--- src/rtl/mem_access.sv ---
// mem_access: memory stage of the dual-lane 64-bit-bundle pipeline.
// Drives BRAM port b combinationally from the exec bundle (one-cycle read
// latency) and registers the bundle towards writeback so inst_to_wb lines up
// with mem_doutb. Bundles whose lanes hit different words are split over two
// cycles (upper lane first, then lower lane) with a one-cycle stall request.
// Optional build macro: MEM_ACCESS_PERF_EN adds saturating load/store/split
// counters on ports perf_load_cnt, perf_store_cnt and perf_split_cnt.
//
// Flow control: stall_req is combinational and asks exec to present the same
// bundle again on the next cycle; interlock is a global freeze that blocks
// any BRAM access and holds every register, so a frozen cycle is invisible.
module mem_access #(
    parameter int ADDR_W = 15
) (
    input  logic              clk,
    input  logic              rstn,
    input  logic              interlock,
    input  logic [63:0]       inst_from_exec,
    input  logic [31:0]       u_addr_from_exec,
    input  logic [31:0]       u_sdata_from_exec,
    input  logic [4:0]        u_rt_from_exec,
    input  logic [31:0]       l_addr_from_exec,
    input  logic [31:0]       l_sdata_from_exec,
    input  logic [31:0]       l_tdata_from_exec,
    input  logic [4:0]        l_rt_from_exec,
    input  logic              l_rt_flag_from_exec,
    output logic [ADDR_W-1:0] mem_addrb,
    output logic [63:0]       mem_dinb,
    output logic [7:0]        mem_web,
    output logic              mem_enb,
    output logic [63:0]       inst_to_wb,
    output logic [4:0]        u_rt_to_wb,
    output logic              u_rt_flag_to_wb,
    output logic [31:0]       l_tdata_to_wb,
    output logic [4:0]        l_rt_to_wb,
    output logic              l_rt_flag_to_wb,
    output logic              stall_req,
`ifdef MEM_ACCESS_PERF_EN
    output logic [31:0]       perf_load_cnt,
    output logic [31:0]       perf_store_cnt,
    output logic [31:0]       perf_split_cnt,
`endif
    output logic              dbg_split_o
);

    localparam logic [5:0] OP_LOAD  = 6'b010000;
    localparam logic [5:0] OP_STORE = 6'b010001;

    typedef enum logic [0:0] {
        IDLE  = 1'b0,
        SPLIT = 1'b1
    } state_e;

    state_e      state_q, state_d;

    logic [5:0]  u_op, l_op;
    logic        u_ld, u_st, l_ld, l_st, u_mem, l_mem, conflict;
    logic        issue_u, issue_l, sel_u, capture, zero_u, zero_l;

    logic [63:0] inst_d, inst_q;
    logic        l_rt_flag_d, l_rt_flag_q;
    logic [4:0]  u_rt_q, l_rt_q;
    logic [31:0] l_tdata_q;

    // Address bits above the BRAM depth are ignored by design.
    logic        unused_addr_bits;
    assign unused_addr_bits = ^{u_addr_from_exec[31:ADDR_W], l_addr_from_exec[31:ADDR_W]};

    assign u_op     = inst_from_exec[63:58];
    assign l_op     = inst_from_exec[31:26];
    assign u_ld     = (u_op == OP_LOAD);
    assign u_st     = (u_op == OP_STORE);
    assign l_ld     = (l_op == OP_LOAD);
    assign l_st     = (l_op == OP_STORE);
    assign u_mem    = u_ld | u_st;
    assign l_mem    = l_ld | l_st;
    assign conflict = u_mem && l_mem &&
                      (u_addr_from_exec[ADDR_W-1:0] != l_addr_from_exec[ADDR_W-1:0]);

    // State register; reset abandons any pending lower-lane half.
    always_ff @(posedge clk) begin
        if (!rstn) begin
            state_q <= IDLE;
        end else begin
            state_q <= state_d;
        end
    end

    // Next state plus which lanes issue this cycle; nothing happens in reset or interlock.
    always_comb begin
        state_d   = state_q;
        issue_u   = 1'b0;
        issue_l   = 1'b0;
        sel_u     = 1'b0;
        capture   = 1'b0;
        zero_u    = 1'b0;
        zero_l    = 1'b0;
        stall_req = 1'b0;
        if (rstn && !interlock) begin
            capture = 1'b1;
            case (state_q)
                IDLE: begin
                    if (conflict) begin
                        stall_req = 1'b1;
                        issue_u   = 1'b1;
                        sel_u     = 1'b1;
                        zero_l    = 1'b1;
                        state_d   = SPLIT;
                    end else begin
                        issue_u = u_mem;
                        issue_l = l_mem;
                        sel_u   = u_mem;
                    end
                end
                SPLIT: begin
                    issue_l = l_mem;
                    zero_u  = 1'b1;
                    state_d = IDLE;
                end
                default: state_d = IDLE;
            endcase
        end
    end

    // BRAM port b: upper lane owns the high word half, lower lane the low half.
    always_comb begin
        mem_enb   = issue_u | issue_l;
        mem_addrb = '0;
        if (rstn) begin
            mem_addrb = sel_u ? u_addr_from_exec[ADDR_W-1:0] : l_addr_from_exec[ADDR_W-1:0];
        end
        mem_web   = {{4{issue_u && u_st}}, {4{issue_l && l_st}}};
        mem_dinb  = {(issue_u && u_st) ? u_sdata_from_exec : 32'h0,
                     (issue_l && l_st) ? l_sdata_from_exec : 32'h0};
    end

    // Writeback view of the bundle: a lane not issued this cycle has its opcode cleared.
    always_comb begin
        inst_d = inst_from_exec;
        if (zero_l) begin
            inst_d[31:26] = 6'b0;
        end
        if (zero_u) begin
            inst_d[63:58] = 6'b0;
        end
        l_rt_flag_d = l_rt_flag_from_exec && !l_ld && !zero_l;
    end

    // Writeback pipeline registers, held under interlock.
    always_ff @(posedge clk) begin
        if (!rstn) begin
            inst_q      <= '0;
            u_rt_q      <= '0;
            l_tdata_q   <= '0;
            l_rt_q      <= '0;
            l_rt_flag_q <= 1'b0;
        end else if (capture) begin
            inst_q      <= inst_d;
            u_rt_q      <= u_rt_from_exec;
            l_tdata_q   <= l_tdata_from_exec;
            l_rt_q      <= l_rt_from_exec;
            l_rt_flag_q <= l_rt_flag_d;
        end
    end

    assign inst_to_wb      = inst_q;
    assign u_rt_to_wb      = u_rt_q;
    assign u_rt_flag_to_wb = 1'b0;
    assign l_tdata_to_wb   = l_tdata_q;
    assign l_rt_to_wb      = l_rt_q;
    assign l_rt_flag_to_wb = l_rt_flag_q;
    assign dbg_split_o     = (state_q == SPLIT);

`ifdef MEM_ACCESS_PERF_EN
    logic [31:0] load_cnt_q, store_cnt_q, split_cnt_q;
    logic [1:0]  load_inc, store_inc;

    assign load_inc  = {1'b0, issue_u && u_ld} + {1'b0, issue_l && l_ld};
    assign store_inc = {1'b0, issue_u && u_st} + {1'b0, issue_l && l_st};

    function automatic logic [31:0] sat_add(input logic [31:0] cnt, input logic [1:0] inc);
        logic [32:0] sum;
        sum = {1'b0, cnt} + {31'b0, inc};
        return sum[32] ? 32'hFFFF_FFFF : sum[31:0];
    endfunction

    // Per-lane access and per-split counters; increments are zero while frozen.
    always_ff @(posedge clk) begin
        if (!rstn) begin
            load_cnt_q  <= '0;
            store_cnt_q <= '0;
            split_cnt_q <= '0;
        end else begin
            load_cnt_q  <= sat_add(load_cnt_q, load_inc);
            store_cnt_q <= sat_add(store_cnt_q, store_inc);
            split_cnt_q <= sat_add(split_cnt_q, {1'b0, stall_req});
        end
    end

    assign perf_load_cnt  = load_cnt_q;
    assign perf_store_cnt = store_cnt_q;
    assign perf_split_cnt = split_cnt_q;
`endif

endmodule

--- config.mk ---
export PLATFORM = ihp-sg13g2
export DESIGN_NAME = mem_access
export DESIGN_NICKNAME = d
export VERILOG_FILES = /design/src/rtl/mem_access.sv
export SDC_FILE = /design/constraint.sdc
export NUM_CORES = 1
export LEC_CHECK = 0
export CAP_MARGIN = 20
export CORE_AREA = 18 18 182 145
export DETAILED_ROUTE_END_ITERATION = 8
export DIE_AREA = 0 0 200 163
export DONT_BUFFER_PORTS = 1
export GPL_ROUTABILITY_DRIVEN = 1
export PLACE_DENSITY = 0.66
export SLEW_MARGIN = 10
export SYNTH_ARGS = -nofsm -noshare
export SYNTH_HDL_FRONTEND = slang
export SYNTH_SLANG_ARGS = --single-unit
--- constraint.sdc ---
create_clock -name clk -period 2.1 [get_ports clk]
set_clock_uncertainty 0.2 [all_clocks]
set_input_delay 0 -clock clk [delete_from_list [all_inputs] [get_ports clk]]
set_output_delay 0 -clock clk [all_outputs]
set_load 0.005 [all_outputs]
==> results of run 1 <==
## cell usage in the layout, fill, tap and decap left out, types with 3 or more instances in the layout
cell type	Yosys	final
dlygate4sd3_1	0	329
dfrbpq_1	108	108
tiehi	1	108
nand2_1	103	103
a21oi_1	102	102
nand2b_1	101	100
and2_1	64	64
buf_1	46	31
inv_1	21	25
nand3_1	20	20
o21ai_1	18	18
buf_16	0	16
xor2_1	15	15
nor2_1	9	9
nor4_2	5	5
nor3_1	3	3
a22oi_1	3	3
## routing by layer
layer,global-route usage (%),up-vias
Metal4,0.3418,2
Metal2,30.32,3077
Metal1,-,2872
Metal3,16.28,304
Metal5,0,-
## repair_timing
action	4_1_cts	5_1_grt
hold buffers	150	179
endpoints found under the hold margin	188	137
gates resized for setup	0	1
endpoints found under the setup margin	0	14
## critical path, stage by stage (launching register included)
cell	delay, ps
dfrbpq_1	240
nand2b_1	140
nand2b_1	140
nand2b_2	200
nor2_2	160
buf_1	170
buf_1	160
buf_1	130
and2_1	130
## cell type report
type | count | area (sq um) | area share, %
Timing Repair Buffer | 361 | 5607 | 33.74
Sequential cell | 108 | 5291 | 31.84
Multi-Input combinational cell | 449 | 4044 | 24.34
Tie cell | 109 | 791.1 | 4.760
Clock buffer | 17 | 749.3 | 4.509
Inverter | 21 | 114.3 | 0.6878
Clock inverter | 4 | 21.77 | 0.1310
## power breakdown
part / total [mW] / switching, mW / internal, mW
logic: 0.608 / 0.193 / 0.415
registers: 2.97 / 0.0658 / 2.91
clock network: 1.77 / 0.624 / 1.15
total: 5.35 / 0.883 / 4.47
## logic make-up after synthesis
| logic type | synth area share [%] |
|---|---|
| XOR/XNOR | 2.188 |
| AO/OA/AOI/OAI | 11.41 |
| AND/OR/NAND/NOR | 26.98 |
| other | 0.1459 |
| flip-flops | 53.16 |
| buffers and inverters | 6.108 |
## flip-flops by register name, summed over array words and instances, names as in the netlist
name / count
dbg_split_o: 1
inst_to_wb: 64
l_rt_flag_to_wb: 1
l_rt_to_wb: 5
u_rt_to_wb: 5
l_tdata_to_wb: 32
## through the flow
step / std cells / utilization, % / hold slack, ps / cell area [sq um] / worst slack, ps
after floorplan: 741 / - / -141.7 / 10730 / 972.5
after global placement: 719 / 51.28 / -130.5 / 10470 / 471.7
after detailed placement: 719 / 51.28 / -133.4 / 10470 / 383.1
after CTS: 890 / 67.05 / -392.1 / 13690 / 58.01
after global routing: 1069 / 81.39 / -130.3 / 16620 / -27.51
final: 1069 / 81.39 / -135.5 / 16620 / 123.6
## final timing paths
check / start / to / slack [ps] / cells past startpoint
worst max-delay path: dbg_split_o$_SDFFE_PN0P_ / mem_dinb[60] / 120 / 8
worst min-delay path: u_sdata_from_exec[2] / mem_dinb[34] / -140 / 1
worst max register to register: dbg_split_o$_SDFFE_PN0P_ / inst_to_wb[59]$_SDFFE_PN0P_ / 410 / 5
worst min register to register: inst_to_wb[22]$_SDFFE_PN0P_ / inst_to_wb[22]$_SDFFE_PN0P_ / 160 / 2
==> impl_metrics.csv, run 1 <==
group,metric,value,unit
cts,clk_latency,290,ps
detailed_routing,routed_via_density,5.851,
detailed_routing,metal3WireLength,14570,um
finish,area_growth,66.98,%
outcome,outcome,"complete, but fails checks",
cts,cts_buffer_depth,2,
logic_synthesis,ys.flop_type,"dfrbpq_1",
cts,cts_root_buffer,"buf_8",
logic_synthesis,ys_top_cells_by_area,"dfrbpq_1 (53%), a21oi_1 (9.3%), nand2b_1 (9.2%)",
logic_synthesis,yosys-top-cells-count,"dfrbpq_1 (108), nand2_1 (103), a21oi_1 (102)",
global_route,track_usage,11.34,%
floorplanning,die_area,32600,sq um
detailed_routing,wl_per_cell,34.70,um
floorplanning,rows,33,
detailed_routing,num_vias,6255,
logic_synthesis,netlist_instances,634,
logic_synthesis,yosys.area.top_type,"dfrbpq_1",
detailed_routing,drt_first_pass_iters,4,
logic_synthesis,yosysSeqAreaShare,53.16,%
floorplanning,die_w,200,um
place,gp_congestion,0.5863,
global_route,grt_pass1_wl,41210,um
job,maxCapViolCount,0,
place,hpwl,21410,um
logic_synthesis,synth-seq-cells,108,
logic_synthesis,yosys_warnings,1,
detailed_routing,wl_metal2,20160,um
detailed_routing,initialDrtViolationCount,492,
timing,slew_violations,0,
timing,drv_fanout,1,
detailed_routing,dr.max_layer_used,"Metal5",
logic_synthesis,syn_area,9952,sq um
floorplanning,design.core.area,20420,sq um
detailed_routing,drc,0,
finish,fillers,675,
logic_synthesis,syn_avg_cell_area,15.70,sq um
finish,antenna_cells,0,
global_route,grt.overflow.total,0,
cts,postCtsSetupBuffers,0,
timing,final_hold_viol_count,71,
timing,worst_slew_pin_slew,233.8,ps
timing,min_period_over_period,94.11,%
worst_setup_path,cp.required,1900,ps
power,p_leak,429.8,nW
timing,holdWs,-135.5,ps
outcome,failed_checks,"hold timing, fanout limit",
worst_setup_path,worstPathArrival,1780,ps
power,p_total,5.350,mW
global_route,grt_start_max_net_pins,212,
finish,fin_nets,1305,
floorplanning,start_util,48.74,%
worst_setup_path,timing.critical_path.fanout_max,8,
global_route,antenna_found_initial,0,
floorplanning,die_y,163,um
timing,final-setup-viol-count,0,
detailed_routing,drt.antenna.violating_nets,0,
logic_synthesis,synth_most_common_cell,"dfrbpq_1",
detailed_routing,wl_metal4,2347,um
timing,fmax,506.0,MHz
cts,cts_made_buffers,17,
global_route,grt_pass1_vias,5023,
logic_synthesis,synth_top_area_share,53.16,%
floorplanning,tap_cells,0,
timing,period_minus_slack,1976,ps
floorplanning,ios,436,
timing,setup_tns,0,ps
cts,cts_max_level,4,
cts,path_clk_slew,30,ps
finish,drive_gt1_share,2.526,%
min_path,min_path_type,"in2out",
worst_setup_path,endpoint_kind,"output port",
power,powerDensity,321.9,nW/um^2
logic_synthesis,ys_types,23,
place,port_buffers,0,
detailed_routing,finalWirelength,37090,um
timing,relSlewSlack,90.67,%
power,vdd_ir_drop_max,0.005008,V
cts,cts.sinks,108,
worst_setup_path,critPathKind,"reg2out",
cts,cts_tree,"built",
worst_setup_path,cp-start-kind,"flop",
Power figures use the tool's default switching activity.
==> run 2: changes to the inputs <==
--- a/config.mk
+++ b/config.mk
@@ -7,6 +7,7 @@
 export LEC_CHECK = 0
 export CAP_MARGIN = 20
 export CORE_AREA = 18 18 182 145
+export CTS_CLUSTER_DIAMETER = 30
 export DETAILED_ROUTE_END_ITERATION = 8
 export DIE_AREA = 0 0 200 163
 export DONT_BUFFER_PORTS = 1
==> constraint.sdc (replaced) <==
create_clock -name clk -period 2.1 [get_ports clk]
set_clock_uncertainty 0.2 [all_clocks]
set_input_delay 0.21 -clock clk [delete_from_list [all_inputs] [get_ports clk]]
set_output_delay 0.21 -clock clk [all_outputs]
set_load 0.005 [all_outputs]
==> impl_metrics.csv, run 2 (synthesis results as in run 1) <==
group,metric,value,unit
floorplanning,tap_cells,0,
floorplanning,die_y,163,um
detailed_routing,routed_via_density,5.836,
job,maxCapViolCount,0,
worst_setup_path,cp-start-kind,"flop",
cts,cts.sinks,108,
cts,cts_made_buffers,17,
timing,min_period_over_period,90.94,%
detailed_routing,finalWirelength,34940,um
timing,worst_slew_pin_slew,253.5,ps
floorplanning,start_util,48.74,%
floorplanning,ios,436,
detailed_routing,drc,0,
timing,fmax,523.6,MHz
place,numPlacedInstances,721,
cts,path_clk_slew,30,ps
worst_setup_path,worstPathArrival,1500,ps
cts,cts_max_level,4,
global_route,antenna_found_initial,0,
finish,antenna_cells,0,
detailed_routing,drt.antenna.violating_nets,0,
min_path,min_path_type,"in2reg",
floorplanning,rows,33,
cts,clk_latency,300,ps
global_route,track_usage,11.59,%
worst_setup_path,r2r-start,"dbg_split_o$_SDFFE_PN0P_",
timing,layout_setup_ws,190.3,ps
cts,cts_tree,"built",
finish,largest_register_ffs,64,
cts,cts_buffer_depth,2,
worst_setup_path,endpoint_kind,"output port",
worst_setup_path,reg2reg_slack,220,ps
finish,final_area,15780,sq um
detailed_routing,num_vias,5947,
timing,drv_fanout,1,
detailed_routing,wl_per_cell,34.29,um
timing,holdWs,-23.63,ps
detailed_routing,drt_first_pass_iters,4,
outcome,outcome,"complete, but fails checks",
worst_setup_path,critPathKind,"reg2out",
min_path,hold_depth,2,
timing,period_minus_slack,1910,ps
global_route,grt.overflow.total,0,
global_route,grt_start_max_net_pins,212,
global_route,grt_pass1_wl,42400,um
timing,grt_setup_unrepaired,"false",
place,hpwl,21300,um
global_route,grt_pass1_vias,5118,
finish,final_cell_count_no_fill,1019,
power,p_total,5.267,mW
power,vdd_ir_drop_max,0.003182,V
place,gp_congestion,0.5848,
finish,layout_common_cells,"dlygate4sd3_1 (274), dfrbpq_1 (108), tiehi (108), nand2_1 (103), a21oi_1 (102)",
finish,fin_util,77.28,%
outcome,failed_checks,"hold timing, fanout limit",
finish,area_growth,58.54,%
timing,setup_tns,0,ps
timing,slew_violations,0,
worst_setup_path,worstReg2RegEnd,"inst_to_wb[62]$_SDFFE_PN0P_",
worst_setup_path,cp.required,1690,ps
detailed_routing,initialDrtViolationCount,439,
place,dpl_cell_area,10500,sq um
finish,final_common_cell,"dlygate4sd3_1",
min_path,holdPathEnd,"l_tdata_to_wb[7]$_SDFFE_PN0P_",
floorplanning,die_w,200,um
timing,final-setup-viol-count,0,
place,pre_cts_ws,234.0,ps
cts,cts_root_buffer,"buf_8",
floorplanning,die_area,32600,sq um
finish,drive_gt1_share,2.944,%
worst_setup_path,timing.critical_path.fanout_max,8,
power,p_leak,465.2,nW
worst_setup_path,rr_worst_depth,7,
timing,relSlewSlack,89.89,%
floorplanning,design.core.area,20420,sq um
min_path,hp-start,"interlock",
place,port_buffers,0,
timing,final_hold_viol_count,3,
finish,fin_nets,1255,
power,powerDensity,333.8,nW/um^2
-- run 2: changes by cell type in the layout (fill, tap and decap cells not counted) --
cell / change
buf_2: +2
buf_4: +1
dlygate4sd3_1: -55
nand2b_1: +1
buf_8: +1
buf_1: +1
nand2b_2: -1
-- run 2: final cells by class --
cell class | count | area, sq um
sequential | 108 | 5291
timing repair buffer | 311 | 4772
fill | 736 | 4639
multi-input combinational | 449 | 4039
tie | 109 | 791.1
clock buffer | 17 | 749.3
inverter | 21 | 114.3
clock inverter | 4 | 21.77
-- run 2: worst max-delay path, cell delays in order, from the launching register on --
cell	delay, ps
dfrbpq_1	180
nand2b_1	70
nand2b_1	90
nand2b_1	110
buf_4	140
buf_2	120
buf_2	140
buf_1	140
nand3_1	120
o21ai_1	80
-- run 2: per-layer routing --
metal | wire length [um] | global-route usage, %
Metal5 | 0 | 0
Metal2 | 18710 | 30.76
Metal3 | 14060 | 16.77
Metal4 | 2180 | 0.3964
-- run 2: what timing repair did --
| item | in CTS | in global routing |
|---|---|---|
| setup buffers | 0 | 3 |
| gates resized for setup | 1 | 3 |
| setup endpoints to repair | 2 | 8 |
| pin swaps | 0 | 1 |
| hold buffers | 150 | 124 |
| endpoints found under the hold margin | 108 | 58 |
-- run 2: worst max-delay path by stage --
stage	start	to	slack [ps]	depth (start not counted)
5_1_grt	dbg_split_o$_SDFFE_PN0P_	mem_web[5]	10	8
3_3_place_gp	l_addr_from_exec[10]	mem_dinb[11]	250	7
2_1_floorplan	l_addr_from_exec[12]	mem_dinb[21]	670	6
3_5_place_dp	l_addr_from_exec[10]	mem_dinb[10]	230	7
4_1_cts	dbg_split_o$_SDFFE_PN0P_	mem_addrb[6]	40	9
6_report	dbg_split_o$_SDFFE_PN0P_	mem_addrb[6]	190	9
-- run 2: report_power, final --
| part | switching [mW] | internal [mW] |
|---|---|---|
| Sequential | 0.0633 | 2.91 |
| Combinational | 0.174 | 0.359 |
| Clock | 0.618 | 1.15 |
| Total | 0.856 | 4.41 |
==> run 3: changes to the inputs <==
--- a/config.mk
+++ b/config.mk
@@ -12,7 +12,7 @@
 export DIE_AREA = 0 0 200 163
 export DONT_BUFFER_PORTS = 1
 export GPL_ROUTABILITY_DRIVEN = 1
-export PLACE_DENSITY = 0.66
+export PLACE_DENSITY = 0.67
 export SLEW_MARGIN = 10
 export SYNTH_ARGS = -nofsm -noshare
 export SYNTH_HDL_FRONTEND = slang
==> impl_metrics.csv, run 3 (synthesis results as in run 1) <==
group,metric,value,unit
detailed_routing,num_vias,5978,
min_path,min_path_type,"in2reg",
detailed_routing,finalWirelength,34910,um
power,p_int,4.395,mW
finish,multiInputGateArea,4044,sq um
place,dpl_cell_area,10470,sq um
detailed_routing,routed_via_density,5.984,
detailed_routing,initialDrtViolationCount,494,
detailed_routing,drt_first_pass_iters,4,
global_route,grt.overflow.total,0,
floorplanning,die_area,32600,sq um
timing,setup_tns,0,ps
worst_setup_path,critPathKind,"reg2out",
global_route,grt_pass1_wl,42650,um
finish,fillers,767,
power,p_comb_share,9.8,%
timing,relSlewSlack,92.49,%
power,power_frac_seq,56.6,%
detailed_routing,wl_per_cell,34.95,um
timing,drv_fanout,1,
finish,fin_nets,1235,
worst_setup_path,endpoint_kind,"output port",
cts,clk_latency,290,ps
place,hpwl,21600,um
cts,cts_max_level,4,
cts,cts_buffer_depth,2,
global_route,grt_start_max_net_pins,212,
timing,worst_slew_pin_slew,188.3,ps
global_route,antenna_found_initial,0,
timing,final-setup-viol-count,0,
power,p_leak,473.6,nW
worst_setup_path,cp.required,1690,ps
cts,cts_made_buffers,17,
place,gp_congestion,0.6271,
finish,final_common_cell,"dlygate4sd3_1",
cts,cts_root_buffer,"buf_8",
finish,largest_register_ffs,64,
timing,fmax,502.3,MHz
finish,area_growth,55.30,%
cts,cts_tree,"built",
cts,path_clk_slew,30,ps
finish,layout_common_cells,"dlygate4sd3_1 (256), dfrbpq_1 (108), tiehi (108), nand2_1 (103), a21oi_1 (102)",
worst_setup_path,timing.critical_path.fanout_max,8,
worst_setup_path,cpPeakStageDelay,250,ps
timing,slew_violations,0,
power,clock_power_share,33.6,%
power,powerDensity,339.7,nW/um^2
detailed_routing,drt.antenna.violating_nets,0,
outcome,failed_checks,"hold timing, fanout limit",
floorplanning,die_w,200,um
floorplanning,start_util,48.74,%
power,vdd_ir_drop_max,0.004352,V
timing,min_period_over_period,94.80,%
floorplanning,ios,436,
power,netSwitchingPower,0.8547,mW
floorplanning,tap_cells,0,
power,sw_frac_of_total,16.28,%
detailed_routing,drc,0,
worst_setup_path,cp_common_cell,"nand2b_1",
floorplanning,design.core.area,20420,sq um
finish,drive_gt1_share,3.103,%
cts,cts.sinks,108,
worst_setup_path,worstPathArrival,1580,ps
global_route,track_usage,11.70,%
worst_setup_path,path_cells,"nand2b_1, nand2b_1, nand2b_2, nor2_2, buf_1, buf_2, and2_1",
finish,final-seq-area,5291,sq um
timing,period_minus_slack,1991,ps
timing,holdWs,-77.80,ps
job,maxCapViolCount,0,
floorplanning,rows,33,
finish,final_area,15460,sq um
timing,final_hold_viol_count,28,
finish,antenna_cells,0,
outcome,outcome,"complete, but fails checks",
global_route,grt_pass1_vias,5082,
worst_setup_path,cp-start-kind,"flop",
worst_setup_path,cp_slowest_cell,"dfrbpq_1",
place,port_buffers,0,
floorplanning,die_y,163,um
-- run 3: area by class of cell --
| cell class | count | share of cell area, % |
|---|---|---|
| Clock buffer | 17 | 4.849 |
| Clock inverter | 4 | 0.1409 |
| Inverter | 21 | 0.7396 |
| Multi-Input combinational cell | 449 | 26.17 |
| Sequential cell | 108 | 34.23 |
| Tie cell | 109 | 5.119 |
| Timing Repair Buffer | 291 | 28.75 |
-- run 3: repair_timing --
| item | 4_1_cts | 5_1_grt |
|---|---|---|
| endpoints found under the hold margin | 108 | 58 |
| gates resized for setup | 0 | 3 |
| endpoints found under the setup margin | 0 | 14 |
| hold buffers | 150 | 106 |
| setup buffers | 0 | 3 |
-- run 3: per-stage QoR --
step | utilization (%) | instances | total power [mW] | worst slack, ps | hold WS (ps)
after global placement | 51.29 | 719 | 3.167 | 340.8 | 103.9
after detailed placement | 51.29 | 719 | 3.177 | 281.6 | 107.4
final | 75.70 | 999 | 5.250 | 109.3 | -77.80
after CTS | 67.07 | 890 | 5.090 | 9.630 | -179.1
after global routing | 75.70 | 999 | 5.385 | -24.68 | 47.59
after floorplan | - | 741 | 3.144 | 665.9 | 73.75
-- run 3: power by group through the flow --
stage          sequential [mW]  clock (mW)  combinational, mW
2_1_floorplan             2.96           0              0.185
3_3_place_gp              2.99           0              0.176
3_5_place_dp              2.99           0              0.184
4_1_cts                   2.97        1.77              0.351
5_1_grt                   2.98        1.85              0.553
6_report                  2.97        1.76              0.515
-- run 3: path summary, 6_finish.rpt --
check	slack (ps)	start	endpoint	depth (start not counted)
worst min register to register	120	l_tdata_to_wb[30]$_SDFFE_PN0P_	l_tdata_to_wb[30]$_SDFFE_PN0P_	2
worst min-delay path	-80	interlock	inst_to_wb[5]$_SDFFE_PN0P_	2
worst max-delay path	110	dbg_split_o$_SDFFE_PN0P_	mem_dinb[57]	7
worst max register to register	430	dbg_split_o$_SDFFE_PN0P_	inst_to_wb[62]$_SDFFE_PN0P_	6
-- run 3: routing by layer --
metal / GRT usage [%] / vias up / wire, um / part of all wire, %
Metal1: - / 2732 / - / -
Metal2: 31.47 / 2945 / 18830 / 54
Metal3: 16.66 / 301 / 13730 / 39
Metal4: 0.3554 / 0 / 2355 / 6.7
Metal5: 0 / - / 0 / 0
-- run 3: worst max-delay path, delay by kind of cell (launching register included) --
family                 cells  cell delay (ps)
buffers and inverters      2              290
flip-flops                 1              250
AND/OR/NAND/NOR            5              740
